`config.mk`:
```
export PLATFORM = ihp-sg13g2
export DESIGN_NAME = microcode_sequencer
export DESIGN_NICKNAME = d
export VERILOG_FILES = /design/src/rtl/microcode_sequencer.sv
export SDC_FILE = /design/constraint.sdc
export NUM_CORES = 1
export LEC_CHECK = 0
export BUFFER_PORTS_ARGS = -buffer_cell sg13g2_buf_2
export CAP_MARGIN = 30
export CORE_ASPECT_RATIO = 1.5
export CORE_UTILIZATION = 30
export DETAILED_ROUTE_END_ITERATION = 10
export PLACE_DENSITY = 0.57
export SLEW_MARGIN = 20
export SYNTH_ARGS = -nofsm -noshare
export SYNTH_HDL_FRONTEND = slang
export SYNTH_SLANG_ARGS = --single-unit
```
`constraint.sdc`:
```
create_clock -name clk -period 1.9 [get_ports clk]
set_clock_uncertainty 0.2 [all_clocks]
set_input_delay 0.19 -clock clk [delete_from_list [all_inputs] [get_ports clk]]
set_output_delay 0.19 -clock clk [all_outputs]
set_load 0.1 [all_outputs]
```
`src/rtl/microcode_sequencer.sv`:
```
// T-state sequencer and microcode decoder for the 8-bit SAP-style CPU.
// Stage/halt/counter advance on the rising edge; the control word is registered on the falling edge.
module microcode_sequencer #(
   parameter int unsigned OPCODE_W   = 4,
   parameter int unsigned NUM_STAGES = 6,
   parameter bit          EARLY_END  = 1'b1,
   parameter int unsigned CNT_W      = 8
) (
   input  logic                clk,
   input  logic                rst_n,
   input  logic [OPCODE_W-1:0] opcode,
   input  logic                step_mode,
   input  logic                step,
   output logic [14:0]         ctrl,
   output logic [2:0]          stage,
   output logic                halted,
   output logic                instr_done,
   output logic [CNT_W-1:0]    instr_count
);

   localparam logic [14:0] CtrlIdle = 15'h0FE3;

   localparam int unsigned BitPcInc     = 14;
   localparam int unsigned BitPcEn      = 13;
   localparam int unsigned BitPcLoad    = 12;
   localparam int unsigned BitMarAddrN  = 11;
   localparam int unsigned BitRamEnN    = 9;
   localparam int unsigned BitRamLoadN  = 8;
   localparam int unsigned BitIrLoadN   = 7;
   localparam int unsigned BitIrEnN     = 6;
   localparam int unsigned BitRegaLoadN = 5;
   localparam int unsigned BitRegaEn    = 4;
   localparam int unsigned BitAdderSub  = 3;
   localparam int unsigned BitRegbEn    = 2;
   localparam int unsigned BitRegbLoadN = 1;
   localparam int unsigned BitOutLoadN  = 0;

   localparam logic [OPCODE_W-1:0] OpHlt = OPCODE_W'(0);
   localparam logic [OPCODE_W-1:0] OpAdd = OPCODE_W'(2);
   localparam logic [OPCODE_W-1:0] OpSub = OPCODE_W'(3);
   localparam logic [OPCODE_W-1:0] OpLda = OPCODE_W'(4);
   localparam logic [OPCODE_W-1:0] OpOut = OPCODE_W'(5);
   localparam logic [OPCODE_W-1:0] OpSta = OPCODE_W'(6);
   localparam logic [OPCODE_W-1:0] OpJmp = OPCODE_W'(7);

   localparam logic [2:0] StHold = 3'd7;

   logic [2:0]       stage_q, stage_d;
   logic             halted_q, halted_d;
   logic [CNT_W-1:0] count_q, count_d;
   logic [14:0]      ctrl_q, ctrl_d;
   logic [2:0]       last_stage;
   logic             adv, is_end, is_illegal;

   assign adv        = !step_mode || step;
   assign is_illegal = (stage_q != StHold) && (32'(stage_q) >= NUM_STAGES);

   always_comb begin
      last_stage = 3'd2;
      case (opcode)
         OpLda, OpSta: last_stage = 3'd4;
         OpAdd, OpSub: last_stage = 3'd5;
         OpOut, OpJmp: last_stage = 3'd3;
         OpHlt:        last_stage = StHold; // HLT never completes
         default:      last_stage = 3'd2;
      endcase
      if (!EARLY_END && opcode != OpHlt) last_stage = 3'(NUM_STAGES - 1);
   end

   assign is_end     = !halted_q && !is_illegal && (stage_q == last_stage);
   assign instr_done = is_end && adv;

   always_comb begin
      stage_d  = stage_q;
      halted_d = halted_q;
      count_d  = count_q;
      if (halted_q) begin
         stage_d = stage_q;
      end else if (stage_q == StHold) begin
         stage_d = 3'd0;
      end else if (is_illegal) begin
         stage_d = StHold;
      end else if (adv) begin
         if (stage_q == 3'd3 && opcode == OpHlt) begin
            halted_d = 1'b1;
         end else if (is_end) begin
            stage_d = 3'd0;
            count_d = count_q + CNT_W'(1);
         end else begin
            stage_d = stage_q + 3'd1;
         end
      end
   end

   // Micro-ops only fire on an advancing edge, so a held stage never repeats a load.
   always_comb begin
      ctrl_d = CtrlIdle;
      if (adv && !halted_q && !is_illegal) begin
         case (stage_q)
            3'd0: begin
               ctrl_d[BitPcEn]     = 1'b1;
               ctrl_d[BitMarAddrN] = 1'b0;
            end
            3'd1: ctrl_d[BitPcInc] = 1'b1;
            3'd2: begin
               ctrl_d[BitRamEnN]  = 1'b0;
               ctrl_d[BitIrLoadN] = 1'b0;
            end
            3'd3: begin
               case (opcode)
                  OpLda, OpAdd, OpSub, OpSta: begin
                     ctrl_d[BitIrEnN]    = 1'b0;
                     ctrl_d[BitMarAddrN] = 1'b0;
                  end
                  OpOut: begin
                     ctrl_d[BitRegaEn]   = 1'b1;
                     ctrl_d[BitOutLoadN] = 1'b0;
                  end
                  OpJmp: begin
                     ctrl_d[BitIrEnN]  = 1'b0;
                     ctrl_d[BitPcLoad] = 1'b1;
                  end
                  default: ;
               endcase
            end
            3'd4: begin
               case (opcode)
                  OpLda: begin
                     ctrl_d[BitRamEnN]    = 1'b0;
                     ctrl_d[BitRegaLoadN] = 1'b0;
                  end
                  OpAdd, OpSub: begin
                     ctrl_d[BitRamEnN]    = 1'b0;
                     ctrl_d[BitRegbLoadN] = 1'b0;
                     ctrl_d[BitAdderSub]  = (opcode == OpSub);
                  end
                  OpSta: begin
                     ctrl_d[BitRegaEn]   = 1'b1;
                     ctrl_d[BitRamLoadN] = 1'b0;
                  end
                  default: ;
               endcase
            end
            3'd5: begin
               if (opcode == OpAdd || opcode == OpSub) begin
                  ctrl_d[BitRegbEn]    = 1'b1;
                  ctrl_d[BitRegaLoadN] = 1'b0;
                  ctrl_d[BitAdderSub]  = (opcode == OpSub);
               end
            end
            default: ;
         endcase
      end
   end

   always_ff @(posedge clk) begin
      if (!rst_n) begin
         stage_q  <= StHold;
         halted_q <= 1'b0;
         count_q  <= '0;
      end else begin
         stage_q  <= stage_d;
         halted_q <= halted_d;
         count_q  <= count_d;
      end
   end

   always_ff @(negedge clk) begin
      if (!rst_n) ctrl_q <= CtrlIdle;
      else        ctrl_q <= ctrl_d;
   end

   assign ctrl        = ctrl_q;
   assign stage       = stage_q;
   assign halted      = halted_q;
   assign instr_count = count_q;

endmodule
```
==> Word level (Yosys, flattened, before mapping) <==
Index checks and enable logic that the tools add are counted.
{ "word_totals": {"input_bits": 8, "register_bits": 27, "ramBits": 0, "latch_bits": 0, "elab_cells": 89, "romBits": 0, "out_inout_bits": 28, "memories": 0} }
{ "classes": {"eq_ne": 15, "mux": 32, "shift": 0, "add_sub_neg": 2, "mul": 0, "bitwise": 4, "reduce_logical": 27, "div_mod_pow": 0, "order_cmp": 1} }
{ "op_table": {"columns": ["operator", "count"], "rows": [
  ["$mux 1", 20],
  ["$eq 4x3->1 const B", 4],
  ["$mux 3", 5],
  ["$pmux 3 s4", 1],
  ["$reduce_and 3->1", 4],
  ["$pmux 1 s2", 5],
  ["$eq 3x3->1 const B", 3],
  ["$add 8x1->8 const B", 1],
  ["$eq 4x2->1 const B", 2],
  ["$logic_and 1x1->1", 7],
  ["$eq 3x2->1 const B", 2],
  ["$ne 3x3->1 const B", 2],
  ["$reduce_and 6->1", 1],
  ["$reduce_or 2->1", 3],
  ["$reduce_or 5->1", 1],
  ["$logic_not 4->1", 1],
  ["$not 1->1", 4],
  ["$reduce_or 4->1", 1],
  ["$add 3x1->3 const B", 1],
  ["$eq 3x1->1 const B", 1],
  ["$eq 3x3->1", 1],
  ["$ge 3x3->1 const B", 1],
  ["$logic_not 1->1", 3],
  ["$logic_not 3->1", 1],
  ["other kinds (5)", 6]
]} }

==> Depth between registers and ports, before layout <==
Gate-level depths: netlist of the first run.
{ "depth": {"depth_word": 10, "ltp_mapped": 8, "depth_no_buf": 6} }

==> impl_metrics.json, run 1 <==
{
  "nets": 297,
  "ant_nets": 0,
  "clk_latency_ps": 200,
  "holdWs_ps": 84.4,
  "violations": "setup timing",
  "crit_buf_inv": 1,
  "required_ps": 830,
  "synth_cells": 166,
  "pin_count": 36,
  "placed_area_um2": 3390,
  "layout_setup_ws_ps": -41.6,
  "worstMarginPinSlew_ps": 309,
  "num_rows": 29,
  "dieWidth_um": 111,
  "routed_wl_mm": 5.48,
  "crit_fanout": 6,
  "p_leak_nw": 292,
  "drive_gt1_frac": 0.231,
  "antenna_cells": 0,
  "drt-vias-per-instance": 4.91,
  "mostFrequentLayoutCell": "buf_1",
  "dp_cells": 265,
  "synth_top_area_share": 0.484,
  "worstHoldPathType": "in2reg",
  "die_h_um": 150,
  "instances_no_fill": 290,
  "critPathTopFamily": "simple AND/OR/NAND/NOR gates",
  "firstDrtPassIters": 4,
  "cp.arrival_ps": 870,
  "final_max_slew_viol_count": 0,
  "max_stage_delay_ps": 200,
  "cts_sinks": 26,
  "final_cell_mix": "buf_1, tiehi, inv_1, buf_2, dfrbpq_1",
  "crit_type": "reg2reg",
  "io_buffers": 34,
  "ys_ff_latch": 26,
  "ys_top_cells_by_area": "dfrbpq_1, nor2_1, mux2_1",
  "synth_top_area_cell": "dfrbpq_1",
  "design.die.area_um2": 16700,
  "wl_per_cell_um": 18.9,
  "netlist_area_um2": 2630,
  "setup_violations": 4,
  "power.density_nw_per_um2": 372,
  "p_total_mw": 1.43,
  "ys_types": 29,
  "maxCapViolations": 0,
  "place_congestion": 0.487,
  "cts-hold-fix-buffers": 0,
  "finalInstanceArea_um2": 3860,
  "avgSynthCellArea_um2": 15.8,
  "ir_drop_uv": 1940,
  "drc_errors": 0,
  "track_usage": 0.0482,
  "slowest_stage": "dfrbpq_2",
  "cts_root_buffer": "buf_4",
  "htree_levels": 2,
  "area_growth_syn_to_layout_pct": 46.7,
  "hold_viol_final": 0,
  "yosys_warnings": 1,
  "drt_iter0_drc": 79,
  "antenna_found_initial": 0,
  "dp_hpwl_mm": 4.42,
  "rsz0062_at_grt": "true",
  "cts_tree": "built",
  "start_kind": "flop",
  "crit_chain": "buf_4, nand2_2, nor3_1, o21ai_1, nor2b_1",
  "grt.overflow.total": 0,
  "slew_headroom": 0.877,
  "final_util": 0.464,
  "drv_fanout": 0,
  "grt_max_degree": 9,
  "end_kind": "flop",
  "clk_pin_slew_ps": 50,
  "ys_seq_area_frac": 0.484,
  "outcome": "finished, violations left",
  "tapCellCount": 0,
  "via_count": 1423,
  "clockBufferDepth": 2,
  "numCtsBuffers": 5,
  "initial_core_util": 0.316,
  "grt_pass1_vias": 1464,
  "grt_pass1_wl_mm": 8.92,
  "fp.coreArea_um2": 8310
}
layer usage:
metal / vias up / part of all wire / wire length, µm / global-route usage
Metal1: 812 / - / - / -
Metal2: 583 / 0.61 / 3350 / 0.138
Metal3: 28 / 0.36 / 1980 / 0.0646
Metal4: 0 / 0.028 / 152 / 0
Metal5: - / 0 / 0 / 0
layout make-up:
cell class,count,area (µm²)
Inverter,9,50.8
Timing Repair Buffer,86,924
Tie cell,27,196
Multi-Input combinational cell,120,1240
Clock buffer,6,79.8
Clock inverter,16,87.1
Fill cell,546,4450
Sequential cell,26,1280
Yosys cell counts:
library cell	number
nand3_1	6
buf_4	2
nand2b_1	9
buf_2	1
a21oi_1	10
inv_1	10
nor4_1	4
o21ai_1	12
tiehi	1
mux2_1	6
nor2_1	17
a221oi_1	2
dfrbpq_1	26
nand3b_1	3
nor3_1	6
buf_1	4
nand4_1	6
a22oi_1	1
and4_1	1
and2_1	8
or2_2	1
and3_1	1
or3_1	4
nand2b_2	2
nand2_1	12
nor2b_1	6
buf_8	2
a21o_1	2
xnor2_1	1
worst reg2reg max path, stage delays in order, from the launching register on:
cell      delay [ps]
dfrbpq_2         200
buf_4            100
nand2_2          110
nor3_1           130
o21ai_1           90
nor2b_1           50
flip-flops by register name, indices dropped and copies added, names as in the netlist:
register and count:
ctrl 14, stage 3, instr_count 8, halted 1
timing repair:
item	in CTS	in global routing
cloned	0	0
setup buffers	2	2
gates resized for setup	18	23
pin swaps	5	3
endpoints found under the setup margin	26	27
where the power goes:
group	switching [mW]	internal, mW	total [mW]
Combinational	0.241	0.140	0.381
Clock	0.161	0.129	0.291
Sequential	0.0148	0.747	0.762
Total	0.417	1.02	1.43
final timing paths:
kind / slack (ps) / cells after the start / startpoint / end
max: -40 / 5 / stage[1]$_SDFFE_PN1P_ / ctrl[4]$_SDFF_NN0_
min: 80 / 4 / opcode[1] / halted$_SDFF_PN0_
max reg2reg: -40 / 5 / stage[1]$_SDFFE_PN1P_ / ctrl[4]$_SDFF_NN0_
min reg2reg: 140 / 2 / instr_count[0]$_SDFFE_PN0P_ / instr_count[0]$_SDFFE_PN0P_
per-stage QoR:
stage	worst slack [ps]	TNS [ps]
3_3_place_gp	-207	-1960
6_report	-41.6	-118
2_1_floorplan	-212	-2050
5_1_grt	-87.1	-640
4_1_cts	-45.8	-169
3_5_place_dp	-210	-2090
cell families (layout without fill, tap and decap cells):
| family | Yosys count | in the layout | share of synthesized area |
|---|---|---|---|
| xor gates and xnor gates | 1 | 1 | 0.00552 |
| and+or+nand+nor | 86 | 86 | 0.301 |
| buffers and inverters | 19 | 117 | 0.0641 |
| DFF | 26 | 26 | 0.484 |
| muxes | 6 | 6 | 0.0414 |
| AOI/OAI and AO/OA | 27 | 27 | 0.101 |
| other | 1 | 27 | 0.00276 |
No activity file was read; power rests on OpenSTA's default activity.
==> run 2: changes to the inputs <==
- CORE_ASPECT_RATIO: 1.5 -> not set
- CORE_UTILIZATION: 30 -> 54
- PLACE_DENSITY: 0.57 -> 0.89
==> impl_metrics.json, run 2 (synthesis results as in run 1) <==
{
  "largest_reg_flops": 14,
  "final_util": 0.831,
  "final_max_slew_viol_count": 0,
  "routed_wl_mm": 7.53,
  "design.die.area_um2": 11000,
  "hold_viol_final": 0,
  "cts_root_buffer": "buf_2",
  "pin_count": 36,
  "clk_latency_ps": 230,
  "crit_chain": "nand2b_2, buf_2, or3_1, buf_1, nand3b_1",
  "area_growth_syn_to_layout_pct": 48.6,
  "critPathTopFamily": "simple AND/OR/NAND/NOR gates",
  "num_rows": 18,
  "drive_gt1_frac": 0.299,
  "dieWidth_um": 105,
  "place_congestion": 0.477,
  "slowest_stage": "dfrbpq_2",
  "numCtsBuffers": 5,
  "io_buffers": 34,
  "power.density_nw_per_um2": 375,
  "slew_headroom": 0.878,
  "initial_core_util": 0.559,
  "cts_tree": "built",
  "ant_nets": 0,
  "wl_metal4_um": 605,
  "worstHoldPathType": "in2reg",
  "via_count": 1708,
  "fp.coreArea_um2": 4700,
  "worstMarginPinSlew_ps": 305,
  "start_kind": "flop",
  "rsz0062_at_grt": "true",
  "outcome": "finished, violations left",
  "cts_sinks": 26,
  "die_h_um": 105,
  "cp.arrival_ps": 1040,
  "max_stage_delay_ps": 220,
  "antenna_found_initial": 0,
  "required_ps": 900,
  "drv_fanout": 0,
  "drc_errors": 0,
  "clockBufferDepth": 2,
  "drt-metal2-wl_mm": 4.00,
  "mostFrequentLayoutCell": "buf_1",
  "tapCellCount": 0,
  "drt_iter0_drc": 228,
  "ir_drop_uv": 2620,
  "dp_hpwl_mm": 4.06,
  "crit_fanout": 3,
  "grt.overflow.total": 0,
  "p_leak_nw": 84.2,
  "htree_levels": 2,
  "wl_metal3_mm": 2.93,
  "end_kind": "flop",
  "finalInstanceArea_um2": 3910,
  "violations": "setup timing",
  "nets": 295,
  "grt_max_degree": 9,
  "grt_pass1_wl_mm": 10.3,
  "crit_type": "reg2reg",
  "wl_per_cell_um": 26.1,
  "final_cell_mix": "buf_1, buf_2, tiehi",
  "firstDrtPassIters": 4,
  "clk_pin_slew_ps": 80,
  "track_usage": 0.0881,
  "maxCapViolations": 0,
  "layout_setup_ws_ps": -141,
  "antenna_cells": 0,
  "setup_violations": 21,
  "crit_buf_inv": 2,
  "drt-vias-per-instance": 5.93,
  "grt_pass1_vias": 1579,
  "placed_area_um2": 3320
}
run 2: changes by cell type in the layout (fill, tap and decap cells not counted), moves of 3 or more:
cell	previous run	this run
buf_4	11	2
dfrbpq_1	22	11
buf_1	44	36
buf_2	24	35
buf_8	13	16
dfrbpq_2	4	15
run 2: final timing paths:
kind                            slack (ps)                  to  depth (start not counted)                  start
worst max-delay path                  -140  ctrl[1]$_SDFF_NN1_                          5  stage[1]$_SDFFE_PN1P_
worst min-delay path                   130   halted$_SDFF_PN0_                          5              opcode[1]
worst max register to register        -140  ctrl[1]$_SDFF_NN1_                          5  stage[1]$_SDFFE_PN1P_
worst min register to register         190   halted$_SDFF_PN0_                          3      halted$_SDFF_PN0_
run 2: what timing repair did:
item                                   4_1_cts  5_1_grt
setup buffers                                7        5
pin swaps                                    6        6
setup endpoints to repair                   24       33
hold buffers                                 0        0
endpoints found under the hold margin        0        0
resized for setup                           36       29
run 2: through the flow:
stage / TNS, ps / hold WS, ps / power [mW] / setup WS (ps) / instances
final: -954 / 125 / 1.46 / -141 / 288
after global placement: -1560 / 167 / 1.12 / -161 / 256
after global routing: -2150 / 159 / 1.52 / -181 / 288
after floorplan: -2050 / 159 / 1.07 / -212 / 192
after detailed placement: -2140 / 171 / 1.13 / -203 / 256
after CTS: -147 / 113 / 1.36 / -32.5 / 284
run 2: area by class of cell:
class                      instances  area [µm²]
clock buffer                       6        52.6
fill                             162         795
inverter                           9        50.8
tie                               27         196
timing repair buffer              84         978
clock inverter                    16        87.1
multi-input combinational        120        1240
sequential                        26        1300
run 2: where the power goes:
part / internal, mW / switching (mW) / total (mW)
Sequential: 0.745 / 0.0187 / 0.764
Combinational: 0.152 / 0.259 / 0.411
Clock: 0.0853 / 0.203 / 0.289
run 2: tightest hold or removal path, cell delays in order:
cell	delay [ps]
buf_2	70
buf_1	80
nor4_1	70
a21oi_1	80
nor2_1	30
run 2: layer usage:
| layer | part of all wire | vias to the layer above | global-route usage |
|---|---|---|---|
| Metal1 | - | 802 | - |
| Metal5 | 0 | - | 0 |
| Metal2 | 0.53 | 807 | 0.258 |
| Metal4 | 0.080 | 0 | 0.00538 |
| Metal3 | 0.39 | 99 | 0.110 |
==> run 3: changes to the inputs <==
- CORE_UTILIZATION: 54 -> 58
- PLACE_DENSITY: 0.89 -> 0.94
- clock period: 1.9 -> 2.55 ns (I/O delays scaled with it)
==> impl_metrics.json, run 3 (synthesis results as in run 1) <==
{
  "p_clk_frac": 0.186,
  "nets": 262,
  "swShare": 0.298,
  "switchingPower_mw": 0.290,
  "drt_iter0_drc": 91,
  "n_fill_cell": 206,
  "pin_count": 36,
  "r2r-end": "ctrl[0]$_SDFF_NN1_",
  "outcome": "complete, no violations",
  "grt_pass1_wl_mm": 8.19,
  "antenna_found_initial": 0,
  "largest_reg_flops": 14,
  "routed_wl_mm": 4.98,
  "mostFrequentLayoutCell": "buf_2",
  "slew_headroom": 0.818,
  "hold_path_depth": 2,
  "seq_area_um2": 1280,
  "die_h_um": 102,
  "crit_type": "reg2reg",
  "reg2reg_slack_ps": 180,
  "htree_levels": 2,
  "cts_tree": "built",
  "initial_core_util": 0.614,
  "crit_fanout": 4,
  "grt.overflow.total": 0,
  "final_max_slew_viol_count": 0,
  "layout_setup_ws_ps": 181,
  "track_usage": 0.0693,
  "setup_tns_ps": 0,
  "hold_end": "halted$_SDFF_PN0_",
  "combPwrFrac": 0.234,
  "worst-r2r-cell-count": 4,
  "end_kind": "flop",
  "io_buffers": 34,
  "cts_root_buffer": "buf_2",
  "antenna_cells": 0,
  "place_congestion": 0.487,
  "final_cell_mix": "buf_2, tiehi, inv_1",
  "cts-hold-fix-buffers": 0,
  "setup_violations": 0,
  "required_ps": 1180,
  "wl_per_cell_um": 19.5,
  "grt_pass1_vias": 1387,
  "drv_fanout": 0,
  "cts_setup_buffers": 0,
  "ir_drop_uv": 2550,
  "drc_errors": 0,
  "dp_slack_ps": 1.90,
  "design.die.area_um2": 10500,
  "hold_viol_final": 0,
  "worstMarginPinSlew_ps": 456,
  "internal-power_mw": 0.684,
  "drt-vias-per-instance": 5.43,
  "hold_start": "halted$_SDFF_PN0_",
  "maxCapViolations": 0,
  "num_rows": 17,
  "dieWidth_um": 102,
  "ant_nets": 0,
  "grt_max_degree": 9,
  "drive_gt1_frac": 0.180,
  "p_seq_frac": 0.580,
  "clockBufferDepth": 2,
  "cts_resized": 0,
  "via_count": 1384,
  "cp.arrival_ps": 1000,
  "worstHoldPathType": "reg2reg",
  "cts_sinks": 26,
  "p_leak_nw": 78.1,
  "start_kind": "flop",
  "clk_pin_slew_ps": 80,
  "rsz0062_at_grt": "false",
  "multi_input_area_um2": 1180,
  "numCtsBuffers": 5,
  "power.density_nw_per_um2": 297,
  "firstDrtPassIters": 4,
  "timing.rr.start": "halted$_SDFF_PN0_",
  "fp.coreArea_um2": 4290,
  "area_growth_syn_to_layout_pct": 24.6,
  "clk_latency_ps": 210,
  "tapCellCount": 0,
  "dp_hpwl_mm": 3.94
}
==> run 3: power by group through the flow <==
stage / Sequential [mW] / Clock, mW / Combinational [mW]
floorplan: 0.632 / 0.0250 / 0.121
global placement: 0.574 / 0.0250 / 0.221
detailed placement: 0.574 / 0.0250 / 0.225
CTS: 0.565 / 0.183 / 0.226
global route: 0.566 / 0.210 / 0.246
finish: 0.565 / 0.181 / 0.228
==> run 3: critical path: stages, from the launching register on <==
cell	delay, ps
dfrbpq_2	220
nor2_1	130
nand3_1	190
nor2_1	120
nand4_1	130
==> run 3: per-stage QoR <==
stage / utilization / power, mW / area, µm² / hold slack (ps) / std cells
5_1_grt: 0.765 / 1.02 / 3280 / 138 / 255
3_3_place_gp: 0.733 / 0.819 / 3140 / 99.1 / 234
6_report: 0.765 / 0.975 / 3280 / 121 / 255
3_5_place_dp: 0.733 / 0.824 / 3140 / 96.1 / 234
2_1_floorplan: - / 0.778 / 2830 / 224 / 192
4_1_cts: 0.765 / 0.975 / 3280 / 119 / 255
==> run 3: worst max-delay path by stage <==
| stage | from | to | slack [ps] | cells past startpoint |
|---|---|---|---|---|
| after floorplan | stage[0]$_SDFFE_PN1P_ | ctrl[4]$_SDFF_NN0_ | 10 | 5 |
| after global placement | step_mode | ctrl[0]$_SDFF_NN1_ | 50 | 6 |
| after detailed placement | step_mode | ctrl[0]$_SDFF_NN1_ | 2 | 6 |
| after CTS | ctrl[2]$_SDFF_NN0_ | ctrl[2] | 190 | 1 |
| after global routing | halted$_SDFF_PN0_ | ctrl[0]$_SDFF_NN1_ | 90 | 4 |
| final | halted$_SDFF_PN0_ | ctrl[0]$_SDFF_NN1_ | 180 | 4 |
==> run 3: metal layers <==
layer / part of all wire / track usage / vias to the layer above / wire length, µm
Metal2: 0.55 / 0.196 / 591 / 2730
Metal4: 0.067 / 0.00652 / 0 / 332
Metal5: 0 / 0 / - / 0
Metal1: - / - / 736 / -
Metal3: 0.39 / 0.0908 / 57 / 1920
==> run 3: area by class of cell <==
cell class,instances,share of cell area
tie,27,0.0598
timing repair buffer,51,0.132
multi-input combinational,120,0.360
sequential,26,0.391
clock inverter,16,0.0266
inverter,9,0.0149
clock buffer,6,0.0160
